==> config.mk <==
export PLATFORM = ihp-sg13g2
export DESIGN_NAME = easyaxi_rd_arb
export DESIGN_NICKNAME = d
export VERILOG_FILES = /design/src/rtl/easyaxi_rd_arb_pkg.sv /design/src/rtl/easyaxi_rr_arb2.sv /design/src/rtl/easyaxi_rd_arb.sv
export SDC_FILE = /design/constraint.sdc
export NUM_CORES = 1
export LEC_CHECK = 0
export ABC_AREA = 1
export BUFFER_PORTS_ARGS = -buffer_cell sg13g2_buf_2
export CORE_ASPECT_RATIO = 2
export CORE_UTILIZATION = 43
export DETAILED_ROUTE_END_ITERATION = 12
export PLACE_DENSITY_LB_ADDON = 0.08
export SKIP_LAST_GASP = 1
export SYNTH_ARGS = -nofsm -noshare
export SYNTH_HDL_FRONTEND = slang
export SYNTH_SLANG_ARGS = --single-unit
==> constraint.sdc <==
create_clock -name clk -period 1 [get_ports clk]
set_input_delay 0 -clock clk [delete_from_list [all_inputs] [get_ports clk]]
set_output_delay 0 -clock clk [all_outputs]
set_load 0.05 [all_outputs]
==> src/rtl/easyaxi_rd_arb_pkg.sv <==
// Shared widths, FSM state encoding and constants for the EASYAXI read arbiter.
package easyaxi_rd_arb_pkg;

  localparam int AXI_ID_W    = 4;
  localparam int AXI_ADDR_W  = 32;
  localparam int AXI_LEN_W   = 8;
  localparam int AXI_SIZE_W  = 3;
  localparam int AXI_BURST_W = 2;
  localparam int AXI_DATA_W  = 32;
  localparam int AXI_RESP_W  = 2;

  // Increment step for the beat counter; the counter wraps at its own width.
  localparam logic [AXI_LEN_W-1:0] LEN_ONE = {{(AXI_LEN_W-1){1'b0}}, 1'b1};

  // Burst ownership phases: waiting for a grant, forwarding AR, streaming R.
  typedef enum logic [1:0] {
    ST_IDLE = 2'd0,
    ST_AR   = 2'd1,
    ST_R    = 2'd2
  } arb_state_e;

endpackage

==> src/rtl/easyaxi_rr_arb2.sv <==
// Two-way request arbiter: fixed priority (M0 first) or round-robin against the last owner.
module easyaxi_rr_arb2 (
  input  logic [1:0] req,
  input  logic       last_gnt,
  input  logic       mode,
  output logic [1:0] gnt_oh
);

  // Select a single winner; on contention round-robin favours the master that did not own last.
  always_comb begin
    gnt_oh = 2'b00;
    case (req)
      2'b01: gnt_oh = 2'b01;
      2'b10: gnt_oh = 2'b10;
      2'b11: begin
        if (mode) begin
          gnt_oh = last_gnt ? 2'b01 : 2'b10;
        end else begin
          gnt_oh = 2'b01;
        end
      end
      default: gnt_oh = 2'b00;
    endcase
  end

endmodule

==> src/rtl/easyaxi_rd_arb.sv <==
// 2:1 read-channel (AR + R) arbiter: one burst in flight, R steered to the owner until RLAST.
module easyaxi_rd_arb
  import easyaxi_rd_arb_pkg::*;
#(
  parameter int ARB_MODE = 1
) (
  input  logic                   clk,
  input  logic                   rst_n,
  input  logic                   m0_arvalid,
  output logic                   m0_arready,
  input  logic [AXI_ID_W-1:0]    m0_arid,
  input  logic [AXI_ADDR_W-1:0]  m0_araddr,
  input  logic [AXI_LEN_W-1:0]   m0_arlen,
  input  logic [AXI_SIZE_W-1:0]  m0_arsize,
  input  logic [AXI_BURST_W-1:0] m0_arburst,
  output logic                   m0_rvalid,
  input  logic                   m0_rready,
  output logic [AXI_ID_W-1:0]    m0_rid,
  output logic [AXI_DATA_W-1:0]  m0_rdata,
  output logic [AXI_RESP_W-1:0]  m0_rresp,
  output logic                   m0_rlast,
  input  logic                   m1_arvalid,
  output logic                   m1_arready,
  input  logic [AXI_ID_W-1:0]    m1_arid,
  input  logic [AXI_ADDR_W-1:0]  m1_araddr,
  input  logic [AXI_LEN_W-1:0]   m1_arlen,
  input  logic [AXI_SIZE_W-1:0]  m1_arsize,
  input  logic [AXI_BURST_W-1:0] m1_arburst,
  output logic                   m1_rvalid,
  input  logic                   m1_rready,
  output logic [AXI_ID_W-1:0]    m1_rid,
  output logic [AXI_DATA_W-1:0]  m1_rdata,
  output logic [AXI_RESP_W-1:0]  m1_rresp,
  output logic                   m1_rlast,
  output logic                   s_arvalid,
  input  logic                   s_arready,
  output logic [AXI_ID_W-1:0]    s_arid,
  output logic [AXI_ADDR_W-1:0]  s_araddr,
  output logic [AXI_LEN_W-1:0]   s_arlen,
  output logic [AXI_SIZE_W-1:0]  s_arsize,
  output logic [AXI_BURST_W-1:0] s_arburst,
  input  logic                   s_rvalid,
  output logic                   s_rready,
  input  logic [AXI_ID_W-1:0]    s_rid,
  input  logic [AXI_DATA_W-1:0]  s_rdata,
  input  logic [AXI_RESP_W-1:0]  s_rresp,
  input  logic                   s_rlast,
  output logic                   busy,
  output logic                   err_len
);

  localparam logic MODE_RR = (ARB_MODE != 0);

  arb_state_e             state_r, state_n;
  logic                   gnt_r, last_gnt_r;
  logic [AXI_LEN_W-1:0]   beat_cnt_r;
  logic [1:0]             win_oh_s;
  logic                   ar_acc_s, r_hs_s;
  logic                   s_arvalid_r, busy_r, err_len_r;
  logic [AXI_ID_W-1:0]    s_arid_r;
  logic [AXI_ADDR_W-1:0]  s_araddr_r;
  logic [AXI_LEN_W-1:0]   s_arlen_r;
  logic [AXI_SIZE_W-1:0]  s_arsize_r;
  logic [AXI_BURST_W-1:0] s_arburst_r;

  easyaxi_rr_arb2 u_arb (
    .req      ({m1_arvalid, m0_arvalid}),
    .last_gnt (last_gnt_r),
    .mode     (MODE_RR),
    .gnt_oh   (win_oh_s)
  );

  // R payload fans out to both masters; only the valid is steered.
  assign m0_rid   = s_rid;
  assign m0_rdata = s_rdata;
  assign m0_rresp = s_rresp;
  assign m0_rlast = s_rlast;
  assign m1_rid   = s_rid;
  assign m1_rdata = s_rdata;
  assign m1_rresp = s_rresp;
  assign m1_rlast = s_rlast;

  assign s_arvalid = s_arvalid_r;
  assign s_arid    = s_arid_r;
  assign s_araddr  = s_araddr_r;
  assign s_arlen   = s_arlen_r;
  assign s_arsize  = s_arsize_r;
  assign s_arburst = s_arburst_r;
  assign busy      = busy_r;
  assign err_len   = err_len_r;

  // FSM state register.
  always_ff @(posedge clk or negedge rst_n) begin
    if (!rst_n) begin
      state_r <= ST_IDLE;
    end else begin
      state_r <= state_n;
    end
  end

  // Next state, AR grant handshakes and R steering for the current owner.
  always_comb begin
    state_n    = state_r;
    m0_arready = 1'b0;
    m1_arready = 1'b0;
    m0_rvalid  = 1'b0;
    m1_rvalid  = 1'b0;
    s_rready   = 1'b0;
    ar_acc_s   = 1'b0;
    r_hs_s     = 1'b0;
    case (state_r)
      ST_IDLE: begin
        m0_arready = win_oh_s[0];
        m1_arready = win_oh_s[1];
        if (win_oh_s != 2'b00) begin
          ar_acc_s = 1'b1;
          state_n  = ST_AR;
        end else begin
          state_n  = ST_IDLE;
        end
      end
      ST_AR: begin
        if (s_arvalid_r && s_arready) begin
          state_n = ST_R;
        end else begin
          state_n = ST_AR;
        end
      end
      ST_R: begin
        if (gnt_r) begin
          m1_rvalid = s_rvalid;
          s_rready  = m1_rready;
        end else begin
          m0_rvalid = s_rvalid;
          s_rready  = m0_rready;
        end
        r_hs_s = s_rvalid && s_rready;
        if (r_hs_s && s_rlast) begin
          state_n = ST_IDLE;
        end else begin
          state_n = ST_R;
        end
      end
      default: state_n = ST_IDLE;
    endcase
  end

  // Grant bookkeeping, latched AR payload, beat counter and status outputs.
  always_ff @(posedge clk or negedge rst_n) begin
    if (!rst_n) begin
      gnt_r       <= 1'b0;
      last_gnt_r  <= 1'b1;
      beat_cnt_r  <= '0;
      s_arvalid_r <= 1'b0;
      busy_r      <= 1'b0;
      err_len_r   <= 1'b0;
      s_arid_r    <= '0;
      s_araddr_r  <= '0;
      s_arlen_r   <= '0;
      s_arsize_r  <= '0;
      s_arburst_r <= '0;
    end else begin
      s_arvalid_r <= (state_n == ST_AR);
      busy_r      <= (state_n != ST_IDLE);
      err_len_r   <= r_hs_s && (s_rlast ? (beat_cnt_r != s_arlen_r) : (beat_cnt_r == s_arlen_r));
      if (ar_acc_s) begin
        gnt_r       <= win_oh_s[1];
        s_arid_r    <= win_oh_s[1] ? m1_arid    : m0_arid;
        s_araddr_r  <= win_oh_s[1] ? m1_araddr  : m0_araddr;
        s_arlen_r   <= win_oh_s[1] ? m1_arlen   : m0_arlen;
        s_arsize_r  <= win_oh_s[1] ? m1_arsize  : m0_arsize;
        s_arburst_r <= win_oh_s[1] ? m1_arburst : m0_arburst;
      end else begin
        gnt_r <= gnt_r;
      end
      if ((state_r == ST_AR) && s_arvalid_r && s_arready) begin
        beat_cnt_r <= '0;
      end else if (r_hs_s) begin
        beat_cnt_r <= beat_cnt_r + LEN_ONE;
      end else begin
        beat_cnt_r <= beat_cnt_r;
      end
      if (r_hs_s && s_rlast) begin
        last_gnt_r <= gnt_r;
      end else begin
        last_gnt_r <= last_gnt_r;
      end
    end
  end

endmodule

==> key figures, run 1 <==
Run status
  – Status: finished with violations
  – Violated checks: max-fanout violations, negative setup slack

STA
  – RSZ-0062 raised after global routing: true
  – Slew at the pin closest to its max-slew limit: 0.249 ns
  – Fin crit share: 102%
  – Rel. slew slack: approximately nine tenths
  – Final hold slack: ~0.000056 ns
  – Max-fanout violation count: 1
  – Setup violators final: 6
  – Fmax: 985 MHz
  – Fin crit period: 1.02 ns
  – Max-slew violation count: 0
  – Final setup margin: -0.0157 ns
  – Final hold violations: 0
  – Max Clock Skew: 0.00392 ns

Clock tree
  – Clk buf depth: 2
  – Clock latency on the worst-skew pair: 0.29 ns
  – CTS tree: done
  – Sink Count: between 60 and 70
  – H-tree levels: 4
  – CTS clock-pin slew for the worst setup and hold paths: 0.03 ns
  – TritonCTS Buffers: 17
  – Root buf cell: buf_8

Min path
  – Hold Crit Class: input pin to primary output

Die
  – FP Rows: 44
  – Core Area: 14100 µm²
  – TAP cells: 0
  – Initial Utilization: 44.5%
  – Die H: 206 µm
  – Die Width: 120 µm
  – IO Pins: 280
  – Die area: 24800 µm²

Synthesis
  – Compound-cell area share of the yosys netlist: 17.0%
  – Synth cell types: 23
  – Cell with the most instances after synthesis: buf_1
  – Post-synth top area cell: dfrbpq_1
  – Mapped Cells: roughly 450
  – Synth Register Bits: 63
  – Post-Syn Area: 6290 µm²
  – Sequential share of the synthesized area: between 40% and 50%
  – Ys flop type: dfrbpq_1
  – Mapped Avg Cell Area: between 10 and 15 µm²
  – Largest cells by area after synthesis: dfrbpq_1 49%, buf_1 10%, a22oi_1 8.5%, nand2_1 7.7%, a21oi_1 7.7%
  – Ys Warns: 1
  – Fraction of the mapped netlist area in simple logic gates: about 14%
  – Synth top area share: slightly below 50%
  – XOR/XNOR Fraction of Synth Area: 1.85%
  – Main combinational cell family by area after synthesis: buffers and inverters
  – Mux cell area share after synthesis: 0%
  – Syn Nets: 596
  – Commonest cells in the synthesized netlist: 87 x buf_1, 67 x nand2_1, 63 x dfrbpq_1, 61 x inv_1, 53 x a21oi_1

Route
  – Drt drc: 0
  – WL per Instance: 26.9 µm
  – Final ANT Viol Nets: 0
  – Final WL: 19000 µm
  – Vias per Instance: ~5.5
  – Initial DRC Count: between 200 and 250
  – Total number of vias: 3925
  – TritonRoute pass-1 iters: 4

GRT
  – Metal4 Resource Use GR: 1.50%
  – GRT Metal3 Usage: 13.4%
  – Global-route wire length before repair: between 20000 and 30000 µm
  – Vias in the first global route: 3921
  – GRT Util Overall: 10.7%
  – Gr ovfl total: 0
  – Largest net degree at the start of global routing: 17
  – Gr busiest metal: Metal2
  – Initial antenna violation count: 0
  – Metal2 global-route usage: just under 30%

Cells and area
  – Area Overhead vs Synth: 64.1%
  – Final non-filler cell total: 709
  – Final net count: 855
  – Fin area: 10300 µm²
  – Finished Core Util: 73.0%
  – Ant diodes: 0
  – Share of post-route cells with drive strength above 1: about a third

Placement
  – Routability cong.: 0.570
  – Placed cell areas: 7610 µm²
  – Placed wire-length estimate: ~14000 µm
  – Buffers added on ports: 165
  – Placed cell count: 580

Worst setup path
  – CP endpoint kind: flip-flop
  – Req. time, crit path: 1.16 ns
  – Setup crit start kind: flip-flop
  – Worst EP arrival: 1.18 ns
  – Crit Path Max Fanout: 7
  – CP Class: flip-flop to flip-flop

Power and ir drop
  – Max VDD drop: 14800 µV
  – Leakage power: 348 nW
  – Power per cell area: 1360 nW/µm²

Job
  – Maxcap violations: 0
==> cell families after synthesis <==
family	count (synthesis)
DFF	63
and+or+nand+nor	108
buffers and inverters	164
AOI/OAI and AO/OA	108
xor gates and xnor gates	8
==> state kept, by name, indices dropped and copies added (netlist names) <==
register    cells
s_arid          4
busy            1
err_len         1
s_arlen         8
s_arburst       2
last_gnt_r      1
s_araddr       32
state_r         2
beat_cnt_r      8
s_arsize        3
gnt_r           1
==> power by group <==
part | total, mW | switching, mW | internal [mW]
clock | 3.26 | 0.867 | 2.39
combinational | 5.50 | 3.44 | 2.05
sequential | 5.31 | 0.415 | 4.90
==> worst max-delay path: stages, from the launching register on <==
cell      delay, ns
dfrbpq_2       0.19
nor2_2         0.04
o21ai_1        0.06
buf_4          0.15
buf_4          0.13
buf_1          0.17
a21oi_1        0.07
a22oi_1        0.08
==> per-stage QoR <==
step	total power, mW	setup WS [ns]	TNS, ns
after CTS	14.1	-0.0516	-0.105
after global placement	10.1	0.0403	0
after global routing	14.7	-0.0743	-1.10
final	14.1	-0.0157	-0.0389
after detailed placement	10.2	-0.125	-1.99
after floorplan	8.74	0.0284	0
==> final timing paths <==
kind,startpoint,to,slack [ns],depth (start not counted)
worst max-delay path,state_r[0]$_DFF_PN0_,s_araddr[7]$_DFFE_PN0P_,-0.02,7
worst min-delay path,s_rresp[1],m1_rresp[1],0.00006,0
max in group asynchronous,rst_n,beat_cnt_r[0]$_DFFE_PN0P_,0.24,4
worst max register to register,state_r[0]$_DFF_PN0_,s_araddr[7]$_DFFE_PN0P_,-0.02,7
min in group asynchronous,rst_n,s_araddr[7]$_DFFE_PN0P_,0.31,2
worst min register to register,s_arburst[1]$_DFFE_PN0P_,s_arburst[1]$_DFFE_PN0P_,0.29,2
==> per-layer routing <==
metal,vias up,wire [µm]
Metal2,1799,11100
Metal1,1956,-
Metal4,2,1120
Metal5,-,5
Metal3,168,6780
==> final cells by class <==
| type | instances | area [µm²] |
|---|---|---|
| Timing Repair Buffer | 340 | 4000 |
| Fill cell | 620 | 3820 |
| Sequential cell | 63 | 3090 |
| Multi-Input combinational cell | 224 | 2100 |
| Clock buffer | 17 | 749 |
| Inverter | 64 | 361 |
| Clock inverter | 1 | 5.44 |
==> placed cells by master (no fill, tap or decap), types with 4 or more instances in the layout <==
master / count
a21oi_1: 50
a22oi_1: 49
buf_1: 42
buf_16: 17
buf_2: 173
buf_4: 11
buf_8: 12
dfrbpq_1: 59
dfrbpq_2: 4
dlygate4sd3_1: 102
inv_1: 62
nand2_1: 64
nand2_2: 8
nand3_1: 5
nor2_1: 9
nor2_2: 7
nor2b_1: 4
o21ai_1: 5
xnor2_1: 8
==> what timing repair did <==
item	in CTS	in global routing
pin swaps	2	6
endpoints found under the hold margin	56	0
setup buffers	8	2
setup endpoints to repair	34	57
gates resized for setup	18	23
hold buffers	102	0
(Power assumes the default switching activity.)
==> inputs of run 2 (changes only) <==
--- a/config.mk
+++ b/config.mk
@@ -10,6 +10,7 @@
 export CORE_ASPECT_RATIO = 2
 export CORE_UTILIZATION = 43
 export DETAILED_ROUTE_END_ITERATION = 12
+export MAX_ROUTING_LAYER = Metal4
 export PLACE_DENSITY_LB_ADDON = 0.08
 export SKIP_LAST_GASP = 1
 export SYNTH_ARGS = -nofsm -noshare
==> run 2 against run 1 <==
  * The flow still finishes with violations (max-fanout violations, negative setup slack)
  * Routed wire length about the same
  * Via count grew 0.33%
  * Maximum frequency barely moved
  * Combinational power hardly changed
  * Clock skew is 0.00070 ns lower
  * Die area unchanged
  * Clock power hardly changed
  * Largest cell class unchanged
==> key figures, run 2 (synthesis results as in run 1) <==
STA
  – Fin crit share: 102% (about the same)
  – Final setup margin: -0.0155 ns (+0.000178 ns)
  – Max-fanout violation count: 1 (unchanged)
  – Slew at the pin closest to its max-slew limit: 0.242 ns (-0.00651 ns)
  – Max Clock Skew: 0.00321 ns (-0.000704 ns)
  – Max-slew violation count: 0 (unchanged)
  – Fin crit period: 1.02 ns (-0.000178 ns)
  – Final hold violations: 0 (unchanged)
  – Rel. slew slack: 90.3% (+0.26 points)
  – Fmax: 985 MHz (about the same)
  – RSZ-0062 raised after global routing: true
  – Setup_tns: -0.0226 ns (+0.0163 ns)
  – Setup violators final: 5 (-1)

Run status
  – Violated checks: max-fanout violations, negative setup slack
  – Status: finished with violations

Power and ir drop
  – Power per cell area: 1360 nW/µm² (+0.10%)
  – Max VDD drop: 14700 µV (about the same)
  – Leakage power: 348 nW (unchanged)

Worst setup path
  – CP top delay family: buffers and inverters
  – Req. time, crit path: 1.16 ns (about the same)
  – Reg2reg path depth: 7 (unchanged)
  – CP bufs+invs: 3 (unchanged)
  – Most used cell, CP: buf_4
  – Setup crit start kind: flip-flop
  – CP max-delay cell: dfrbpq_2
  – Critical-path cell list: nor2_2 -> o21ai_1 -> buf_4 -> buf_4 -> buf_1 -> a21oi_1 -> a22oi_1
  – CP endpoint kind: flip-flop
  – CP Depth: 7 (unchanged)
  – Worst EP arrival: 1.18 ns (about the same)
  – Largest stage delay, worst path: 0.19 ns (about the same)
  – CP Class: flip-flop to flip-flop
  – Crit Path Max Fanout: 7 (unchanged)

Clock tree
  – CTS clock-pin slew for the worst setup and hold paths: 0.03 ns (about the same)
  – CTS tree: done
  – Clock latency on the worst-skew pair: 0.29 ns (about the same)
  – Clk buf depth: 2 (unchanged)
  – Root buf cell: buf_8
  – H-tree levels: 4 (unchanged)
  – TritonCTS Buffers: 17 (unchanged)
  – Sink Count: 63 (unchanged)

Route
  – Initial DRC Count: 184 (-24%)
  – WL per Instance: 26.9 µm (about the same)
  – Vias per Instance: 5.55 (+0.33%)
  – Drt drc: 0 (unchanged)
  – Final WL: 19000 µm (about the same)
  – TritonRoute pass-1 iters: 5 (+1)
  – Final ANT Viol Nets: 0 (unchanged)
  – Total number of vias: 3938 (+0.33%)

Cells and area
  – Ant diodes: 0 (unchanged)
  – Area Overhead vs Synth: 64.1% (unchanged)
  – Max FFs per register: 32 (unchanged)
  – Fin area: 10300 µm² (unchanged)
  – Most common library cell in the layout ignoring fill and taps: buf_2
  – Final net count: 855 (unchanged)
  – Share of post-route cells with drive strength above 1: 34.1% (unchanged)
  – Commonest non-fill, non-tap cells in the layout: 173 x buf_2, 102 x dlygate4sd3_1, 64 x nand2_1

Job
  – Maxcap violations: 0 (unchanged)

Die
  – IO Pins: 280 (unchanged)
  – Core Area: 14100 µm² (unchanged)
  – Die Width: 120 µm (unchanged)
  – TAP cells: 0 (unchanged)
  – Initial Utilization: 44.5% (unchanged)
  – Die H: 206 µm (unchanged)
  – FP Rows: 44 (unchanged)
  – Die area: 24800 µm² (unchanged)

GRT
  – Gr ovfl total: 0 (unchanged)
  – Initial antenna violation count: 0 (unchanged)
  – Largest net degree at the start of global routing: 17 (unchanged)
  – Vias in the first global route: 3959 (+0.97%)
  – GRT Util Overall: 14.7% (+4.0 points)
  – Global-route wire length before repair: 28400 µm (+0.23%)

Placement
  – Placed wire-length estimate: 13700 µm (unchanged)
  – Placed cell areas: 7610 µm² (unchanged)
  – Routability cong.: 0.714 (+25%)
  – Buffers added on ports: 165 (unchanged)

Min path
  – WHS Path Cells: 0 (unchanged)
  – Hold Crit Class: input pin to primary output
run 2: cell counts in the layout (fill, tap and decap cells not counted):
Identical to the previous run, type by type.
run 2: where the power goes:
group          internal (mW)  switching (mW)  total [mW]
logic                   2.05            3.45        5.50
registers               4.90           0.415        5.31
clock network           2.39           0.871        3.26
total                   9.34            4.74        14.1
run 2: per-layer routing:
layer	GRT usage [%]	routed length (µm)	share of wire, %	vias to the layer above
Metal5	-	0	0	-
Metal2	29.3	11100	58	1799
Metal4	1.56	1120	5.9	0
Metal1	-	-	-	1954
Metal3	13.6	6810	36	185
run 2: path summary, 6_finish.rpt:
| path | startpoint | end | slack, ns |
|---|---|---|---|
| max | state_r[0]$_DFF_PN0_ | s_araddr[7]$_DFFE_PN0P_ | -0.02 |
| min | s_rdata[3] | m1_rdata[3] | 0.00006 |
| max reg2reg | state_r[0]$_DFF_PN0_ | s_araddr[7]$_DFFE_PN0P_ | -0.02 |
| min reg2reg | s_arburst[1]$_DFFE_PN0P_ | s_arburst[1]$_DFFE_PN0P_ | 0.29 |
| max in group asynchronous | rst_n | beat_cnt_r[0]$_DFFE_PN0P_ | 0.25 |
| min in group asynchronous | rst_n | s_araddr[7]$_DFFE_PN0P_ | 0.31 |
run 2: worst register-to-register path: cells and delay by family (launching register included):
family / cells / stage delay, ns
AOI/OAI and AO/OA: 3 / 0.21
buffers and inverters: 3 / 0.44
DFF: 1 / 0.19
and+or+nand+nor: 1 / 0.04
run 2: repair_timing:
item	CTS	global route
pin swaps	2	6
resized for setup	18	23
hold buffers	102	0
endpoints found under the setup margin	34	58
setup buffers	8	2
hold endpoints to repair	56	0
run 2: final cells by class:
type / count / area [µm²]
Timing Repair Buffer: 340 / 4000
Multi-Input combinational cell: 224 / 2100
Fill cell: 620 / 3820
Sequential cell: 63 / 3090
Clock buffer: 17 / 749
Inverter: 64 / 361
Clock inverter: 1 / 5.44
run 2: stage by stage:
step	total power, mW	hold WS, ns	worst slack, ns	utilization, %	std cells
final	14.1	0.0000594	-0.0155	73.0	709
after global routing	14.7	0.000479	-0.0761	73.0	709
after CTS	14.1	0.000269	-0.0516	72.3	708
after detailed placement	10.2	0.000269	-0.125	53.9	580
after global placement	10.1	0.000269	0.0403	53.6	575
after floorplan	8.74	0.0970	0.0284	-	451
==> inputs of run 3 (changes only) <==
--- a/config.mk
+++ b/config.mk
@@ -10,6 +10,7 @@
 export CORE_ASPECT_RATIO = 2
 export CORE_UTILIZATION = 43
 export DETAILED_ROUTE_END_ITERATION = 12
+export GPL_TIMING_DRIVEN = 0
 export MAX_ROUTING_LAYER = Metal4
 export PLACE_DENSITY_LB_ADDON = 0.08
 export SKIP_LAST_GASP = 1
==> run 3 against run 2 <==
  * The flow still finishes with violations (max-fanout violations, negative setup slack)
  * Critical path depth increased by 1
  * Utilization is 10 points higher
  * Clock-buffer cell count stayed put
  * Largest power group unchanged
  * Highest routed layer unchanged
==> key figures, run 3 (synthesis results as in run 1) <==
Min path
  – Hold Crit Class: input pin to async pin

Power and ir drop
  – Power per cell area: 1270 nW/µm² (-7.0%)
  – Leakage power: 288 nW (-17%)
  – Max VDD drop: 11100 µV (-25%)
  – Overall Power: 14.9 mW (+5.9%)

Worst setup path
  – Critical-path cell list: nor2_2 -> o21ai_1 -> buf_2 -> buf_8 -> buf_2 -> buf_8 -> a21oi_1 -> a22oi_1
  – Largest stage delay, worst path: 0.20 ns (about the same)
  – CP Class: flip-flop to flip-flop
  – Crit Path Max Fanout: 8 (+1)
  – CP top delay family: buffers and inverters
  – CP bufs+invs: 4 (+1)
  – Req. time, crit path: 1.16 ns (about the same)
  – CP endpoint kind: flip-flop
  – Setup crit start kind: flip-flop
  – Worst EP arrival: 1.19 ns (about the same)
  – CP max-delay cell: dfrbpq_2

Route
  – Vias per Instance: 5.53 (-0.48%)
  – Drt drc: 0 (unchanged)
  – Final ANT Viol Nets: 0 (unchanged)
  – WL per Instance: 29.5 µm (+9.9%)
  – Final WL: 25300 µm (+33%)
  – Initial DRC Count: 295 (+60%)
  – TritonRoute pass-1 iters: 4 (-1)
  – Total number of vias: 4737 (+20%)

Run status
  – Violated checks: max-fanout violations, negative setup slack
  – Status: finished with violations

Cells and area
  – Ant diodes: 0 (unchanged)
  – Final net count: 1003 (+17%)
  – Max FFs per register: 32 (unchanged)
  – Commonest non-fill, non-tap cells in the layout: 255 x buf_2, 106 x buf_1, 101 x dlygate4sd3_1
  – Share of post-route cells with drive strength above 1: 39.7% (+5.5 points)
  – Final non-filler cell total: 857 (+21%)
  – # fillers: 520 (-16%)
  – Most common library cell in the layout ignoring fill and taps: buf_2
  – Multi-input logic area: 2180 µm² (+3.5%)
  – Area Overhead vs Synth: 86.8%
  – Register area: 3090 µm² (unchanged)

Placement
  – Buffers added on ports: 241 (+46%)
  – Placed wire-length estimate: 17800 µm (+30%)
  – Place WS: -0.415 ns (-0.290 ns)
  – Routability cong.: 0.920 (+29%)
  – Placed cell count: 723 (+25%)

STA
  – Fin crit share: 103% (+1.5 points)
  – Setup violators final: 5 (unchanged)
  – Final setup margin: -0.0305 ns (-0.0149 ns)
  – Setup_tns: -0.0507 ns (-0.0281 ns)
  – RSZ-0062 raised after global routing: true
  – Slew at the pin closest to its max-slew limit: 0.254 ns (+0.0115 ns)
  – Fin crit period: 1.03 ns (+0.0149 ns)
  – Max Clock Skew: 0.00388 ns (+0.000668 ns)
  – Fmax: 970 MHz (-1.5%)
  – Final hold violations: 0 (unchanged)
  – Rel. slew slack: 89.9% (-0.46 points)
  – Max-slew violation count: 0 (unchanged)
  – Max-fanout violation count: 1 (unchanged)

Die
  – Die H: 206 µm (unchanged)
  – TAP cells: 0 (unchanged)
  – Die Width: 120 µm (unchanged)
  – Initial Utilization: 44.5% (unchanged)
  – Core Area: 14100 µm² (unchanged)
  – IO Pins: 280 (unchanged)
  – FP Rows: 44 (unchanged)
  – Die area: 24800 µm² (unchanged)

Job
  – Maxcap violations: 0 (unchanged)

Clock tree
  – CTS clock-pin slew for the worst setup and hold paths: 0.03 ns (about the same)
  – TritonCTS Buffers: 17 (unchanged)
  – Sink Count: 63 (unchanged)
  – CTS tree: done
  – Clock latency on the worst-skew pair: 0.29 ns (about the same)
  – H-tree levels: 4 (unchanged)
  – Root buf cell: buf_8
  – Clk buf depth: 2 (unchanged)

GRT
  – Gr ovfl total: 0 (unchanged)
  – Largest net degree at the start of global routing: 17 (unchanged)
  – Vias in the first global route: 4706 (+19%)
  – Global-route wire length before repair: 36000 µm (+27%)
  – GRT Util Overall: 18.8% (+4.1 points)
  – Initial antenna violation count: 0 (unchanged)
run 3: where the power goes:
| group | switching [mW] | internal (mW) | total (mW) |
|---|---|---|---|
| Combinational | 3.97 | 2.31 | 6.28 |
| Sequential | 0.422 | 4.89 | 5.32 |
| Clock | 0.922 | 2.39 | 3.31 |
| Total | 5.31 | 9.59 | 14.9 |
run 3: layout make-up:
type                       instances  share of cell area (%)
clock buffer                      17                    6.38
timing repair buffer             388                    38.3
multi-input combinational        224                    18.5
buffer                           100                    7.28
sequential                        63                    26.3
inverter                          64                    3.14
clock inverter                     1                  0.0464
run 3: worst paths after layout:
kind / slack [ns] / depth (start not counted) / startpoint / endpoint
worst min-delay path: 0.07 / 2 / rst_n / s_arid[1]$_DFFE_PN0P_
worst min register to register: 0.30 / 2 / s_araddr[0]$_DFFE_PN0P_ / s_araddr[0]$_DFFE_PN0P_
min in group clk: 0.15 / 6 / m1_arvalid / s_arlen[1]$_DFFE_PN0P_
max in group asynchronous: 0.30 / 4 / rst_n / s_araddr[2]$_DFFE_PN0P_
worst max-delay path: -0.03 / 8 / state_r[0]$_DFF_PN0_ / s_arlen[7]$_DFFE_PN0P_
worst max register to register: -0.03 / 8 / state_r[0]$_DFF_PN0_ / s_arlen[7]$_DFFE_PN0P_
run 3: repair_timing:
action                                  CTS  global route
hold buffers                            101             0
endpoints found under the setup margin   51            54
gates resized for setup                  41            49
setup buffers                             3            12
hold endpoints to repair                 54             0
pin swaps                                 4            16
run 3: per-stage QoR:
stage | hold slack [ns] | utilization, % | area [µm²]
final | 0.0667 | 83.1 | 11700
after CTS | 0.0612 | 80.1 | 11300
after floorplan | 0.0970 | - | 6290
after detailed placement | 0.179 | 61.6 | 8700
after global placement | 0.174 | 60.0 | 8480
after global routing | 0.0463 | 83.1 | 11700
run 3: layer usage:
layer | track usage [%] | vias to the layer above | routed length, µm
Metal5 | - | - | 0
Metal2 | 37.1 | 2207 | 13600
Metal4 | 1.32 | 0 | 2070
Metal3 | 18.2 | 274 | 9620
Metal1 | - | 2256 | -
